==> src/rtl/operand_fetch_stage.sv <==
// Decode/operand-fetch stage: decodes the instruction, reads rs/rt from the register file
// with EX/WB bypass, and holds the ALU operands in the OF->EX pipeline register.
module operand_fetch_stage #(
  parameter int unsigned DATA_W   = 32,
  parameter bit          FWD_EN   = 1'b1,
  parameter bit          ZERO_REG = 1'b1
) (
  input  logic              clk,
  input  logic              rst,
  input  logic              in_valid,
  output logic              in_ready,
  input  logic [31:0]       in_instr,
  output logic              out_valid,
  input  logic              out_ready,
  output logic [2:0]        out_aluop,
  output logic [DATA_W-1:0] out_a,
  output logic [DATA_W-1:0] out_b,
  output logic [4:0]        out_rd,
  output logic              out_wen,
  input  logic [DATA_W-1:0] ex_result,
  input  logic              wb_we,
  input  logic [4:0]        wb_addr,
  input  logic [DATA_W-1:0] wb_data
);

  typedef enum logic {EMPTY, FULL} state_t;

  localparam logic [2:0] ALU_NOP = 3'b111;

  state_t              state_q, state_d;
  logic [2:0]          aluop_q, aluop_d;
  logic [DATA_W-1:0]   a_q, a_d;
  logic [DATA_W-1:0]   b_q, b_d;
  logic [4:0]          rd_q, rd_d;
  logic                wen_q, wen_d;
  logic [DATA_W-1:0]   regs_q [32];

  logic [2:0]          dec_aluop;
  logic [4:0]          dec_rd, dec_rs, dec_rt;
  logic                dec_use_imm;
  logic [12:0]         dec_imm;
  logic [DATA_W-1:0]   imm_ext;
  logic [DATA_W-1:0]   rs_val, rt_val;
  logic                accept;
  logic                rf_we;

  assign dec_aluop   = in_instr[31:29];
  assign dec_rd      = in_instr[28:24];
  assign dec_rs      = in_instr[23:19];
  assign dec_rt      = in_instr[18:14];
  assign dec_use_imm = in_instr[13];
  assign dec_imm     = in_instr[12:0];
  assign imm_ext     = {{(DATA_W-13){dec_imm[12]}}, dec_imm};

  assign out_valid = (state_q == FULL);
  assign in_ready  = !out_valid || out_ready;
  assign accept    = in_valid && in_ready;
  assign rf_we     = wb_we && !(ZERO_REG && (wb_addr == 5'd0));

  assign out_aluop = aluop_q;
  assign out_a     = a_q;
  assign out_b     = b_q;
  assign out_rd    = rd_q;
  assign out_wen   = wen_q;

  // EX result outranks WB data: the instruction in EX is the younger producer.
  function automatic logic [DATA_W-1:0] sel_operand(
    input logic [4:0]        addr,
    input logic [DATA_W-1:0] rf_val
  );
    if (ZERO_REG && (addr == 5'd0))
      return '0;
    else if (FWD_EN && out_valid && wen_q && (rd_q == addr))
      return ex_result;
    else if (FWD_EN && wb_we && (wb_addr == addr))
      return wb_data;
    else
      return rf_val;
  endfunction

  always_comb begin
    rs_val = sel_operand(dec_rs, regs_q[dec_rs]);
    rt_val = sel_operand(dec_rt, regs_q[dec_rt]);
  end

  always_comb begin
    state_d = state_q;
    aluop_d = aluop_q;
    a_d     = a_q;
    b_d     = b_q;
    rd_d    = rd_q;
    wen_d   = wen_q;
    if (accept) begin
      state_d = FULL;
      aluop_d = dec_aluop;
      a_d     = rs_val;
      b_d     = dec_use_imm ? imm_ext : rt_val;
      rd_d    = dec_rd;
      wen_d   = (dec_aluop != ALU_NOP) && !(ZERO_REG && (dec_rd == 5'd0));
    end else if (out_ready) begin
      state_d = EMPTY;
    end
  end

  always_ff @(posedge clk or posedge rst) begin
    if (rst) begin
      state_q <= EMPTY;
      aluop_q <= '0;
      a_q     <= '0;
      b_q     <= '0;
      rd_q    <= '0;
      wen_q   <= 1'b0;
    end else begin
      state_q <= state_d;
      aluop_q <= aluop_d;
      a_q     <= a_d;
      b_q     <= b_d;
      rd_q    <= rd_d;
      wen_q   <= wen_d;
    end
  end

  always_ff @(posedge clk or posedge rst) begin
    if (rst) begin
      for (int unsigned i = 0; i < 32; i++) regs_q[i] <= '0;
    end else if (rf_we) begin
      regs_q[wb_addr] <= wb_data;
    end
  end

endmodule
==> config.mk <==
export PLATFORM = asap7
export DESIGN_NAME = operand_fetch_stage
export DESIGN_NICKNAME = d
export VERILOG_FILES = /design/src/rtl/operand_fetch_stage.sv
export SDC_FILE = /design/constraint.sdc
export NUM_CORES = 2
export LEC_CHECK = 0
export ABC_AREA = 1
export BUFFER_PORTS_ARGS = -buffer_cell BUFx4_ASAP7_75t_R
export CELL_PAD_IN_SITES_DETAIL_PLACEMENT = 0
export CELL_PAD_IN_SITES_GLOBAL_PLACEMENT = 1
export CORE_MARGIN = 2
export CORE_UTILIZATION = 50
export CORNER = WC
export CTS_BUF_LIST = BUFx4_ASAP7_75t_R BUFx8_ASAP7_75t_R
export CTS_CLUSTER_SIZE = 16
export DETAILED_ROUTE_END_ITERATION = 16
export PLACE_DENSITY = 0.86
export SLEW_MARGIN = 0
export SYNTH_ARGS = -nofsm -noshare
export SYNTH_HDL_FRONTEND = slang
export SYNTH_SLANG_ARGS = --single-unit
export TNS_END_PERCENT = 50
==> constraint.sdc <==
# times in ps, capacitances in fF
create_clock -name clk -period 8780 [get_ports clk]
set_clock_uncertainty 5 [all_clocks]
set_input_delay 2195 -clock clk [delete_from_list [all_inputs] [get_ports clk]]
set_output_delay 2195 -clock clk [all_outputs]
set_load 0.5 [all_outputs]
==> key figures <==
Die
  • Row cnt: 170
  • Die width: ~50 um
  • I/O Pins: 181
  • Die Y: around 50 um
  • DIE AREA: 2519 sq um
  • Starting Density: 0.5040
  • Core Box Area: between 2000 and 2500 sq um

Timing
  • Setup Viol. Count Final: 0
  • Final hold viol count: 0
  • Fin. max-slew vios: 0
  • Tmin final: 4524 ps
  • Final period utilization: 0.5153
  • Unrepaired setup endpoints after global routing: false
  • Worst slew pin tran: between 200 and 300 ps
  • Fmax: 221.0 MHz
  • Max_slew headroom: 0.1123
  • Setup tns final: 0 ps

GRT
  • Pin count of the biggest net entering global routing: 84
  • Global route total overflow: 0
  • Global-route usage over all layers: 0.1540
  • First-pass GRT wire length: ~47 mm
  • Vias in the first global route: roughly 71,000

Pwr
  • P_sw: ~120 uW
  • Int Power: about 230 uW
  • Combinational power share: 0.316
  • Part of the power in the clock network: 0.295
  • Pwr/cell area: around 310 nW/um^2
  • Max VDD drop: ~0.14 mV
  • Switch share: 0.3287
  • Sequential Power Share: 0.389
  • Leak: 10,500 nW

Layout
  • Nets: ~9,300
  • Number of diodes: 0
  • Most frequent cells in the layout: 1,182 x AO21x1, 1,115 x NOR2x1, 1,066 x DFFASRHQNx1, 1,066 x TIEHIx1, 973 x NAND2x1
  • Storage cell area: ~400 sq um
  • Design Area, Final: between 1000 and 1500 sq um
  • Area of the multi-input gates: between 500 and 600 sq um
  • Layout cell share with drive strength beyond 1: 0.1543
  • Most common cell after layout, fill and taps aside: AO21x1
  • Area grow syn2layout: 7.303%
  • Fillers: about 11,000

Placed design
  • Number of port buffers: 180
  • GP Congestion: 0.5887
  • DP HPWL: slightly below 20 mm
  • Post-DP Area: about 1100 sq um

CTS
  • Max H-tree Level: 4
  • CTS Root Cell: BUFx8
  • Setup Buffers After CTS: 0
  • Clock Latency Late Sink: 162 ps
  • CTS Hold Bufs: 0
  • CTS Buf Count: approximately 140
  • Clock Tree Buf Depth: 3
  • PostCTS Resize Cnt: 0
  • CTS tree: built
  • Total clock sinks: between 1,000 and 1,500
  • CTS clk-pin slew, worst paths: between 20 and 25 ps

Hold path
  • Hold crit path type: flip-flop to flip-flop
  • Hold Crit Depth: 3
  • Worst Hold End: out_b[15]$_DFFE_PP0P_
  • HP Start: out_b[15]$_DFFE_PP0P_

Logic synthesis
  • Distinct cell type count after synthesis: 35
  • Synth Area per Inst: ~0.13 sq um
  • Synth Cell Area: ~1100 sq um
  • Post-synth ARST share: 1.000
  • Synthesized netlist cell count: approximately 8,300
  • Ys Warns: 1
  • Sequential share of the synthesized area: 0.3788
  • Number of synthesized register bits: approximately 1,100
  • Ys flop type: DFFASRHQNx1

Drt
  • Drc violations: 0
  • Initial DRC count: a little over 2,000
  • Vias: around 84,000
  • Final WL: 33.27 mm
  • Via density per instance: 8.605
  • Drt first pass iters: 5
  • ANT nets after route: 0
  • Routed len/inst: around 3.4 um

Job
  • MaxCap Viol Count: 0

Setup path
  • Crit path max fanout: 2
  • Required @ worst endpoint: 6580 ps
  • Reg-to-reg startpoint: out_valid$_DFFE_PP0P_
  • CP arrival: roughly 2300 ps
  • Reg2reg path depth: 7
  • R2R Setup Slk: roughly 8100 ps
  • Crit Path Class: input pin to output pin
  • Crit end category: output pin
  • Critical Path Source Type: input pin
  • Crit Reg-Reg Endpoint: out_a[15]$_DFFE_PP0P_

Outcome
  • Status: completed
-- sequential cells by signal, summed over array words and instances, names as in the netlist --
| signal | flops |
|---|---|
| out_aluop | 3 |
| regs_q | 992 |
| out_b | 32 |
| out_wen | 1 |
| out_valid | 1 |
| out_a | 32 |
| out_rd | 5 |
-- critical path, cell delays in order --
cell    delay, ps
BUFx4          35
NOR2x1         23
INVx1          26
BUFx4          44
-- per-layer routing --
metal	up-vias	wire (um)	GRT usage	share of wire
M7	-	0	0	0
M6	0	21	0	0.00063
M5	14	1047	0.03125	0.031
M4	818	5917	0.05154	0.18
M3	8128	16200	0.3175	0.49
M2	46870	10080	0.3513	0.30
M1	27720	-	-	-
-- power by group through the flow --
stage          Clock (mW)  Combinational [mW]  Sequential (mW)
3_3_place_gp            0               0.110            0.141
2_1_floorplan           0              0.0966            0.146
3_5_place_dp            0               0.112            0.141
5_1_grt             0.110               0.118            0.141
4_1_cts             0.105               0.112            0.139
6_report            0.106               0.113            0.140
-- how the worst max path moves through the flow --
stage	from	endpoint	slack (ps)	cells past startpoint
3_5_place_dp	out_ready	in_ready	4254	4
3_3_place_gp	out_ready	in_ready	4248	4
6_report	out_ready	in_ready	4256	4
2_1_floorplan	rst	out_a[0]$_DFFE_PP0P_	1311	1
4_1_cts	out_ready	in_ready	4253	4
5_1_grt	out_ready	in_ready	4248	4
-- kinds of logic (layout without fill, tap and decap cells) --
logic type,count (synthesis),count (layout),synth area share
other,1,1066,0.00004100
AND/OR/NAND/NOR,2553,2553,0.2175
buffers and inverters,1549,1443,0.08816
AO/OA/AOI/OAI,3135,3135,0.3124
XOR/XNOR,20,20,0.003007
flip-flops,1066,1066,0.3788
-- metrics by stage --
| stage | util | power [mW] | cells | hold WS [ps] | worst slack (ps) |
|---|---|---|---|---|---|
| floorplan | - | 0.2424 | 9389 | 95.32 | 1311 |
| finish | 0.5408 | 0.3589 | 9709 | 98.14 | 4256 |
| global route | 0.5408 | 0.3682 | 9709 | 101.6 | 4248 |
| CTS | 0.5408 | 0.3567 | 9709 | 97.87 | 4253 |
| detailed placement | 0.5231 | 0.2527 | 9469 | 96.87 | 4254 |
| global placement | 0.5231 | 0.2513 | 9469 | 97.28 | 4248 |
-- cells in the mapped netlist (3+ instances only) --
library cell     n  share of area
XOR2x2          10         0.0015
AND3x1          55         0.0045
OAI21x1        664          0.073
AO21x2           9        0.00086
BUFx12f          4        0.00098
BUFx5           12         0.0013
DFFASRHQNx1   1066           0.38
NAND3x1         82          0.012
OA21x2         505          0.048
AOI211x1       111          0.018
BUFx4f           3        0.00033
NOR2x1        1115          0.091
INVx2           14        0.00077
XNOR2x2         10         0.0015
AND2x2         226          0.019
BUFx6f          20         0.0027
OR2x2           11        0.00090
AOI21x1        615          0.067
OAI22x1         16         0.0022
INVx1          815          0.033
AOI22x1          4        0.00055
BUFx2          537          0.037
NAND2x1        973          0.080
BUFx3          132          0.011
NAND2x2         13         0.0018
OR3x1           49         0.0040
BUFx4           10        0.00096
NOR3x1          25         0.0038
AO21x1        1182          0.097
AOI221x1        29         0.0055
-- final cells by class --
| class | instances | share of cell area |
|---|---|---|
| multi-input cells | 5708 | 0.4967 |
| flip-flops and latches | 1066 | 0.3530 |
| tie cells | 1066 | 0.04073 |
| repair buffers | 372 | 0.03328 |
| inverters | 831 | 0.03265 |
| clock buffers | 225 | 0.03184 |
| well taps | 426 | 0.01085 |
| clock inverters | 15 | 0.0008916 |
(Power assumes the default switching activity.)
